===== config.mk =====
export PLATFORM = asap7
export DESIGN_NAME = zcash_resp_arbiter
export DESIGN_NICKNAME = d
export VERILOG_FILES = /design/src/rtl/zcash_resp_arbiter.sv
export SDC_FILE = /design/constraint.sdc
export NUM_CORES = 1
export LEC_CHECK = 0
export BUFFER_PORTS_ARGS = -buffer_cell BUFx2_ASAP7_75t_R
export CORE_MARGIN = 1
export CORE_UTILIZATION = 45
export CORNER = TC
export CTS_CLUSTER_SIZE = 20
export DETAILED_ROUTE_END_ITERATION = 8
export MAX_ROUTING_LAYER = M5
export PLACE_DENSITY = 0.89
export SETUP_SLACK_MARGIN = 20.0
export SKIP_LAST_GASP = 1
export SYNTH_ARGS = -nofsm -noshare
export SYNTH_HDL_FRONTEND = slang
export SYNTH_SLANG_ARGS = --single-unit

===== constraint.sdc =====
# times in ps, capacitances in fF
create_clock -name i_clk -period 320 [get_ports i_clk]
set_clock_uncertainty 15 [all_clocks]
set_input_delay 48 -clock i_clk [delete_from_list [all_inputs] [get_ports i_clk]]
set_output_delay 48 -clock i_clk [all_outputs]
set_load 1 [all_outputs]

===== src/rtl/zcash_resp_arbiter.sv =====
// Packet-level round-robin arbiter that merges N_SRC response streams onto one
// registered AXI-stream output; a granted source holds the lock until its eop beat.
module zcash_resp_arbiter #(
    parameter int N_SRC    = 2,
    parameter int DAT_BYTS = 8,
    parameter int CTL_BITS = 8,
    parameter int MOD_BITS = 3
) (
    input  logic                          i_clk,
    input  logic                          i_rst,
    input  logic [N_SRC-1:0]              i_val,
    input  logic [N_SRC*DAT_BYTS*8-1:0]   i_dat,
    input  logic [N_SRC*CTL_BITS-1:0]     i_ctl,
    input  logic [N_SRC*MOD_BITS-1:0]     i_mod,
    input  logic [N_SRC-1:0]              i_sop,
    input  logic [N_SRC-1:0]              i_eop,
    output logic [N_SRC-1:0]              o_rdy,
    output logic                          o_val,
    output logic [DAT_BYTS*8-1:0]         o_dat,
    output logic [CTL_BITS-1:0]           o_ctl,
    output logic [MOD_BITS-1:0]           o_mod,
    output logic                          o_sop,
    output logic                          o_eop,
    input  logic                          i_rdy,
    output logic [N_SRC-1:0]              o_grant
);

    localparam int DW = DAT_BYTS * 8;
    localparam int IW = (N_SRC > 1) ? $clog2(N_SRC) : 1;

    typedef struct packed {
        logic [DW-1:0]       dat;
        logic [CTL_BITS-1:0] ctl;
        logic [MOD_BITS-1:0] mod;
        logic                sop;
        logic                eop;
    } beat_t;

    typedef enum logic {IDLE, LOCK} state_t;

    state_t        state;
    logic [IW-1:0] last;
    logic [IW-1:0] win;
    beat_t         src [N_SRC];
    beat_t         sel;
    logic          out_free;
    logic          xfer;

    for (genvar k = 0; k < N_SRC; k++) begin : g_src
        assign src[k] = {i_dat[k*DW +: DW], i_ctl[k*CTL_BITS +: CTL_BITS],
                         i_mod[k*MOD_BITS +: MOD_BITS], i_sop[k], i_eop[k]};
    end

    // While locked, last is the granted source index.
    assign sel      = src[last];
    assign out_free = !o_val || i_rdy;
    assign xfer     = (state == LOCK) && i_val[last] && out_free;
    assign o_rdy    = o_grant & {N_SRC{out_free}};

    // Scan from last+1 with wrap; iterating downward lets the nearest requester win.
    always_comb begin
        logic [IW-1:0] idx;
        win = '0;
        idx = '0;
        for (int i = N_SRC; i >= 1; i--) begin
            idx = IW'((int'(last) + i) % N_SRC);
            if (i_val[idx]) win = idx;
        end
    end

    always_ff @(posedge i_clk) begin
        if (i_rst) begin
            state   <= IDLE;
            last    <= IW'(N_SRC - 1);
            o_grant <= '0;
            o_val   <= 1'b0;
            o_dat   <= '0;
            o_ctl   <= '0;
            o_mod   <= '0;
            o_sop   <= 1'b0;
            o_eop   <= 1'b0;
        end else begin
            case (state)
                IDLE: if (|i_val) begin
                    state   <= LOCK;
                    last    <= win;
                    o_grant <= N_SRC'(1) << win;
                end
                LOCK: if (xfer && sel.eop) begin
                    state   <= IDLE;
                    o_grant <= '0;
                end
                default: state <= IDLE;
            endcase
            if (out_free) begin
                o_val <= xfer;
                if (xfer) begin
                    o_dat <= sel.dat;
                    o_ctl <= sel.ctl;
                    o_mod <= sel.mod;
                    o_sop <= sel.sop;
                    o_eop <= sel.eop;
                end
            end
        end
    end

endmodule


==> metrics.txt, run 1 <==
xor and xnor area share after synthesis 0%; Avg Cell Area, Syn 0.119 um^2; Lkg Pwr between 70 and 80 nW; remaining antenna violation count 0; Reg clk slew, reported paths around 25 ps; routed wire length approximately 1500 um; share of the synthesized area in the top cell type between 30% and 40%; reg2reg path depth 5; CTS tree built; largest net degree at the start of global routing 79; Die W around 14 um; r2r setup slk 28 ps; Final nets about 930; post-synthesis sequential area ratio a little under two fifths; critical-path cell list BUFx8, INVx2, BUFx4, AO21x1, OA211x2; max-slew violations 0; M4 GRT Util under 10%; RSZ-0062 raised after global routing false; Initial DRC Count roughly 190; reg-to-reg endpoint o_dat[59]; Clk Latency, worst-skew pair around 63 ps; Buffers on Ports 240; Crit path buffers/inverters 3; First-pass DRT Iterations 4; worst reg2reg path startpoint last; Yosys top cell by area DFFHQNx1; slew margin rel. ~73%; minimum clock period between 200 and 300 ps; adder-cell area share of the yosys netlist 0%; num ports ~240; gr ovfl total 0; critical path launch point type register; hold path endpoint o_grant[1]; Pwr Total 0.810 mW; VDD IR max 0.00372 V; CTS Buf Count 9; DR WL/cell 1.71 um; synth unique cells 22; Final Hold Viols 0; Synthesized Nets around 700; htree depth 3; core area roughly 140 um^2; Setup WS post-layout ~28 ps; postcts setup bufs 0; Yosys reg bits between 80 and 90; DRC 0; crit path DAT roughly 330 ps; area delta synth->final 29.5%; Die ar. around 190 um^2; Simple-Gate Fraction of Synth Area between 20% and 30%; Most Used Layer, Global Route M2; worst setup path startpoint last; Final Core Density between 60% and 70%; Die Y ~14 um; # setup viols final 0; status finished, final reports clean; ANT cells 0; M3 GRT Util approximately 16%; Starting Density 46.6%; complex-gate fraction of the synthesized area between 20% and 30%; kind of critical path reg -> reg; warnings from Yosys 1; worst stage delay on the critical path around 71 ps; # rows between 40 and 50; largest family of logic cells by synthesized area compound AO/OA/AOI/OAI gates; worst-margin pin slew between 80 and 90 ps; DP Wirelength between 1000 and 1500 um; GR M2 Demand/Resource a little over a fifth; Worst EP required 355 ps; WHS Path Cells 3; Post-Syn Area ~64 um^2; min-delay src i_val[0]; Fin Setup TNS 0 ps; Area contributors post-synth DFFHQNx1 (37%), OA211x2 (14%), AND2x2 (11%); worst slack at placement roughly 16 ps; Mapped Cells ~540; vias in the first global route about 5000; CP max-delay cell DFFHQNx2; pwr dens a little under 10000 mW/mm^2; Hold Path Class in -> reg; via count about 5300; first-pass GRT wire length roughly 2300 um; CTS Sinks between 80 and 90; final worst path period share 91.1%; clock buffer depth 2; Total GRT Usage approximately an eighth; crit path capture type register; proportion of layout cells with a drive suffix above 1 56.7%; root buf cell BUFx4; maxcap violations 0; delay-heaviest family, CP buffers and inverters; Worst Path Max Fanout between 70 and 80; fmax 3430 MHz; vias per cell between 6 and 7; Placer Congestion between 0.6 and 0.7; Hold Slack roughly 8.6 ps
[cells in the final DEF (no fill, tap or decap)]
master,Yosys,layout
AND2x2,79,79
AND3x1,1,1
AO21x1,77,77
AO21x2,1,1
AO221x1,1,1
AO32x1,1,1
AOI21x1,2,2
BUFx10,0,3
BUFx2,25,243
BUFx3,7,12
BUFx4,0,10
BUFx4f,0,2
BUFx6f,3,4
BUFx8,0,1
DFFHQNx1,82,81
DFFHQNx2,0,1
INVx1,86,84
INVx2,0,2
NAND2x1,78,78
NAND2x2,1,1
NOR2x1,6,6
NOR3x1,1,1
OA211x2,77,77
OA21x2,2,2
OAI21x1,2,2
OR3x1,1,1
OR3x2,1,1
[cell type report]
| cell class | instances | area, um^2 |
|---|---|---|
| fill | 736 | 54.7 |
| multi-input combinational | 331 | 31.6 |
| sequential | 82 | 23.9 |
| timing repair buffer | 260 | 19.6 |
| inverter | 86 | 3.79 |
| tap | 86 | 2.51 |
| clock buffer | 15 | 1.84 |
[worst reg2reg max path: cells and delay by family, from the launching register on]
| kind | cells | stage delay, ps |
|---|---|---|
| buffers and inverters | 3 | 121 |
| AO/OA/AOI/OAI | 2 | 74 |
| flip-flops | 1 | 71 |
[logic make-up after synthesis]
group | count (synthesis)
buffers and inverters | 129
flip-flops | 82
AO/OA/AOI/OAI | 163
AND/OR/NAND/NOR | 168
[routing by layer]
metal / wire length [um] / vias to the layer above
M5: 119 / 0
M6: 0 / 0
M2: 573 / 2594
M3: 599 / 390
M4: 180 / 132
M1: - / 2203
M7: 0 / -
[sequential cells by signal (all words and copies together), names as in the netlist]
name,count
o_dat,64
o_ctl,8
o_mod,3
o_grant,2
last,1
o_eop,1
o_sop,1
o_val,1
state,1
[worst max path at each step]
stage | to | slack (ps) | cells past startpoint
finish | o_dat[59] | 28 | 5
global route | o_dat[39] | 21 | 5
CTS | o_dat[39] | 28 | 5
detailed placement | o_dat[39] | 16 | 7
global placement | o_dat[38] | 22 | 7
floorplan | o_dat[28] | 55 | 7
[power breakdown]
part | total, mW | internal [mW] | switching (mW)
sequential | 0.366 | 0.345 | 0.0206
clock | 0.202 | 0.104 | 0.0983
combinational | 0.242 | 0.139 | 0.103
total | 0.810 | 0.588 | 0.222
[what timing repair did]
item                                   CTS  global route
endpoints found under the hold margin    2             0
gates resized for setup                  0             2
hold buffers                             2             0
setup endpoints to repair                0             5
[synth_stat cells (all sizes together)]
| library cell | number |
|---|---|
| AO32 | 1 |
| NOR3 | 1 |
| AND3 | 1 |
| AO221 | 1 |
| AO21 | 78 |
| INV | 86 |
| OAI21 | 2 |
| NOR2 | 6 |
| AND2 | 79 |
| OA21 | 2 |
| AOI21 | 2 |
| DFFHQN | 82 |
| NAND2 | 79 |
| BUF | 43 |
| OA211 | 77 |
| OR3 | 2 |
[per-stage QoR]
stage / instance area [um^2] / std cells
detailed placement: 81.2 / 843
finish: 83.2 / 860
global route: 83.2 / 860
CTS: 83.2 / 860
floorplan: 64.2 / 542
global placement: 81.2 / 843
(Power assumes the default switching activity.)
==> run 2, diff against run 1 <==
Settings changed: GPL_TIMING_DRIVEN set to 0, HOLD_SLACK_MARGIN set to 2.0, SETUP_SLACK_MARGIN 20.0 to not set.
==> metrics.txt, run 2 (same netlist as run 1, synthesis figures left out) <==
Final Hold Viols 0 (unchanged); Clk Latency, worst-skew pair 64 ps (about the same); remaining antenna violation count 0 (unchanged); critical path launch point type register; clock buffer depth 2 (unchanged); maxcap violations 0 (unchanged); vias in the first global route 5323 (+5.5%); DP Wirelength 1260 um (+9.7%); Die Y 13.9 um (unchanged); most frequent cells in the layout BUFx2 (268), INVx1 (86), DFFHQNx1 (82), AND2x2 (79), NAND2x1 (78); Worst Path Max Fanout 10 (-87%); # setup viols final 0 (unchanged); crit path capture type register; worst-margin pin slew 57.1 ps (-28.5 ps); vias per cell 6.07 (-1.9%); Hold Path Class in -> reg; postcts setup bufs 0 (unchanged); crit path DAT 317 ps (-10 ps); Die W 13.9 um (unchanged); largest net degree at the start of global routing 14 (-82%); part of the power in the clock network 28.3% (+3.3 points); NetSw 0.234 mW (+5.4%); most common cell after layout, fill and taps aside BUFx2; pwr dens 10100 mW/mm^2 (+3.3%); Lkg Pwr 83.1 nW (+8.1%); CTS Buf Count 9 (unchanged); Sw Share 26.8% (-0.59 points); Top reg by flops o_dat; Regs by FF count o_dat (64), o_ctl (8), o_mod (3); Die ar. 195 um^2 (unchanged); Reg clk slew, reported paths 27 ps (+2 ps); Placer Congestion 0.610 (+0.84%); Starting Density 46.6% (unchanged); Fin Setup TNS 0 ps (unchanged); slew margin rel. 82.1% (+8.9 points); number of flip-flops in the largest register 64 (unchanged); area delta synth->final 35.1%; ANT cells 0 (unchanged); sequential power share 41.8% (-3.3 points); final worst path period share 87.8% (-3.3 points); proportion of layout cells with a drive suffix above 1 57.8% (+1.0 points); fmax 3560 MHz (+3.8%); Buffers on Ports 240 (unchanged); Fill cells 702 (-4.6%); CTS Hold Bufs 2 (unchanged); CTS tree built; max-slew violations 0 (unchanged); First-pass DRT Iterations 4 (unchanged); Comb power frac 30.0% (about the same); first-pass GRT wire length 2490 um (+6.9%); CTS Sinks 82 (unchanged); DR WL/cell 1.77 um (+3.7%); root buf cell BUFx4; Total GRT Usage 12.9% (+1.0 points); htree depth 3 (unchanged); Power Internal 0.639 mW (+8.6%); # rows 43 (unchanged); minimum clock period 281 ps (-10.7 ps); Hold Slack 6.02 ps (-2.59 ps); area of the multi-input gates 31.6 um^2 (unchanged); routed wire length 1570 um (+6.8%); Worst EP required 356 ps (about the same); Final nets 954 (+2.7%); VDD IR max 0.00455 V (+22%); gr ovfl total 0 (unchanged); RSZ-0062 raised after global routing false; status finished, final reports clean; Initial DRC Count 110 (-41%); post_cts resized 0 (unchanged); via count 5376 (+1.1%); DRC 0 (unchanged); kind of critical path reg -> reg; register area 23.9 um^2 (about the same); Pwr Total 0.873 mW (+7.8%); core area 138 um^2 (unchanged); num ports 241 (unchanged)
[run 2: changes by cell type in the layout (fill, tap and decap cells not counted)]
cell,before,now
BUFx10,3,1
BUFx12f,0,8
BUFx2,243,268
BUFx24,0,2
BUFx3,12,7
BUFx4,10,9
BUFx6f,4,3
BUFx8,1,0
DFFHQNx1,81,82
DFFHQNx2,1,0
INVx1,84,86
INVx2,2,0
INVx3,0,1
[run 2: final cells by class]
type / instances / area share, %
well taps: 86 / 2.89
flip-flops and latches: 82 / 27.6
repair buffers: 242 / 20.3
multi-input cells: 331 / 36.4
inverters: 86 / 4.34
clock buffers: 15 / 2.66
plain buffers: 43 / 5.73
clock inverters: 1 / 0.0840
[run 2: path summary, 6_finish.rpt]
kind | to | from | cells after the start | slack, ps
setup reg to reg | o_dat[5] | last | 8 | 39
hold reg to reg | o_eop | o_eop | 3 | 54
hold / removal | o_grant[1] | i_val[0] | 3 | 6
setup / recovery | o_dat[5] | last | 8 | 39
[run 2: power by group through the flow]
stage | Sequential (mW) | Clock, mW | Combinational (mW)
finish | 0.364 | 0.247 | 0.262
global route | 0.366 | 0.259 | 0.275
CTS | 0.365 | 0.249 | 0.264
detailed placement | 0.377 | 0 | 0.262
global placement | 0.377 | 0 | 0.261
floorplan | 0.375 | 0 | 0.179
[run 2: through the flow]
step,setup slack (ps),cell area [um^2],cells,utilization [%]
final,39.1,86.8,886,62.9
after global routing,31.8,86.8,886,62.9
after CTS,41.8,86.8,886,62.9
after detailed placement,36.0,84.2,868,61.1
after global placement,35.6,84.2,868,61.1
after floorplan,55.4,64.2,542,-
[run 2: routing by layer]
layer / track usage, % / routed length [um]
M2: 21.7 / 608
M3: 18.5 / 674
M4: 4.33 / 182
M5: 4.32 / 107
M6: - / 0
M7: - / 0
[run 2: critical path: stages, from the launching register on]
cell and delay, ps:
DFFHQNx1 57, BUFx6f 24, NAND2x2 8, OA21x2 22, OR3x2 44, BUFx12f 26, BUFx12f 25, NAND2x1 11
OA211x2 28
==> run 3, diff against run 2 <==
==> constraint.sdc (replaced) <==
# times in ps, capacitances in fF
create_clock -name i_clk -period 320 [get_ports i_clk]
set_clock_uncertainty 15 [all_clocks]
set_input_delay 64 -clock i_clk [delete_from_list [all_inputs] [get_ports i_clk]]
set_output_delay 64 -clock i_clk [all_outputs]
set_load 1 [all_outputs]
==> metrics.txt, run 3 (same netlist as run 1, synthesis figures left out) <==
clock buffer depth 2 (unchanged); Lkg Pwr 83.0 nW (about the same); status finished, final reports clean; CTS tree built; Total GRT Usage 12.9% (-0.019 points); VDD IR max 0.00455 V (-0.12%); worst reg2reg path startpoint last; htree depth 3 (unchanged); maxcap violations 0 (unchanged); DR WL/cell 1.78 um (+0.18%); proportion of layout cells with a drive suffix above 1 57.7% (about the same); core area 138 um^2 (unchanged); Reg clk slew, reported paths 27 ps (about the same); minimum clock period 281 ps (+0.0615 ps); ANT cells 0 (unchanged); worst-margin pin slew 57.2 ps (+0.0205 ps); via count 5414 (+0.71%); post_cts resized 0 (unchanged); Top reg by flops o_dat; Die ar. 195 um^2 (unchanged); crit path DAT 317 ps (about the same); First-pass DRT Iterations 4 (unchanged); Hold Path Class in -> reg; r2r setup slk 39 ps (about the same); fmax 3560 MHz (about the same); Pwr Total 0.872 mW (about the same); Die W 13.9 um (unchanged); Clk Latency, worst-skew pair 64 ps (about the same); RSZ-0062 raised after global routing false; # rows 43 (unchanged); CTS Buf Count 9 (unchanged); slew margin rel. 82.1% (about the same); gr ovfl total 0 (unchanged); Initial DRC Count 104 (-5.5%); Starting Density 46.6% (unchanged); Regs by FF count o_dat (64), o_ctl (8), o_mod (3); reg-to-reg endpoint o_dat[5]; Buffers on Ports 240 (unchanged); vias in the first global route 5325 (+0.038%); hold path endpoint o_eop; reg2reg path depth 8 (unchanged); pwr dens 10100 mW/mm^2 (about the same); max-slew violations 0 (unchanged); Final Hold Viols 0 (unchanged); CTS Sinks 82 (unchanged); Placer Congestion 0.610 (unchanged); min-delay src i_rst; Die Y 13.9 um (unchanged); DP Wirelength 1260 um (unchanged); routed wire length 1570 um (about the same); number of flip-flops in the largest register 64 (unchanged); final worst path period share 87.8% (about the same); num ports 241 (unchanged); WHS Path Cells 3 (unchanged); remaining antenna violation count 0 (unchanged); Fin Setup TNS 0 ps (unchanged); Worst EP required 356 ps (about the same); # setup viols final 0 (unchanged); kind of critical path reg -> reg; most frequent cells in the layout BUFx2 (267), INVx1 (86), DFFHQNx1 (82), AND2x2 (79), NAND2x1 (78); first-pass GRT wire length 2480 um (-0.12%); Worst Path Max Fanout 10 (unchanged); crit path capture type register; DRC 0 (unchanged); critical path launch point type register; area delta synth->final 35.0% (about the same); root buf cell BUFx4; largest net degree at the start of global routing 14 (unchanged); Final nets 953 (-0.10%); most common cell after layout, fill and taps aside BUFx2; vias per cell 6.12 (+0.82%)
-- run 3: changes by cell type in the layout (fill, tap and decap cells not counted) --
cell and change:
BUFx2 -1
-- run 3: layout make-up --
type	count	area, um^2
multi-input cells	331	31.6
inverters	86	3.76
repair buffers	241	17.6
fillers	700	51.2
clock inverters	1	0.0729
flip-flops and latches	82	23.9
plain buffers	43	4.97
clock buffers	15	2.30
well taps	86	2.51
-- run 3: stage by stage --
stage               util [%]  instance area [um^2]  hold WS (ps)  instances  setup WS [ps]
floorplan                  -                  64.2          43.7        542           54.8
global placement        61.1                  84.2          54.6        868           19.6
detailed placement      61.1                  84.2          55.2        868           20.0
CTS                     62.9                  86.7          13.6        885           41.8
global route            62.9                  86.7          11.4        885           31.8
finish                  62.9                  86.7          16.3        885           39.0
-- run 3: worst max-delay path by stage --
stage / cells past startpoint / endpoint / startpoint / slack (ps)
after floorplan: 7 / o_dat[28] / i_val[1] / 55
after global placement: 8 / o_dat[28] / i_val[1] / 20
after detailed placement: 8 / o_dat[28] / i_val[1] / 20
after CTS: 8 / o_dat[5] / last / 42
after global routing: 6 / o_dat[28] / last / 32
final: 8 / o_dat[5] / last / 39
-- run 3: power by group --
| part | switching [mW] | internal, mW |
|---|---|---|
| clock | 0.105 | 0.141 |
| sequential | 0.0198 | 0.345 |
| combinational | 0.109 | 0.153 |
| total | 0.234 | 0.639 |
-- run 3: critical path, stage by stage, from the launching register on --
cell      delay [ps]
DFFHQNx1          57
BUFx6f            24
NAND2x2            8
OA21x2            22
OR3x2             44
BUFx12f           26
BUFx12f           26
NAND2x1           11
OA211x2           28
-- run 3: layer usage --
metal / wire [um] / global-route usage [%] / up-vias
M6: 0 / - / 0
M1: - / - / 2252
M2: 607 / 21.6 / 2633
M5: 107 / 4.32 / 0
M7: 0 / - / -
M3: 671 / 18.5 / 398
M4: 186 / 4.33 / 131
-- run 3: timing repair --
item	in CTS	in global routing
hold endpoints to repair	1	0
setup buffers	0	0
hold buffers	1	0
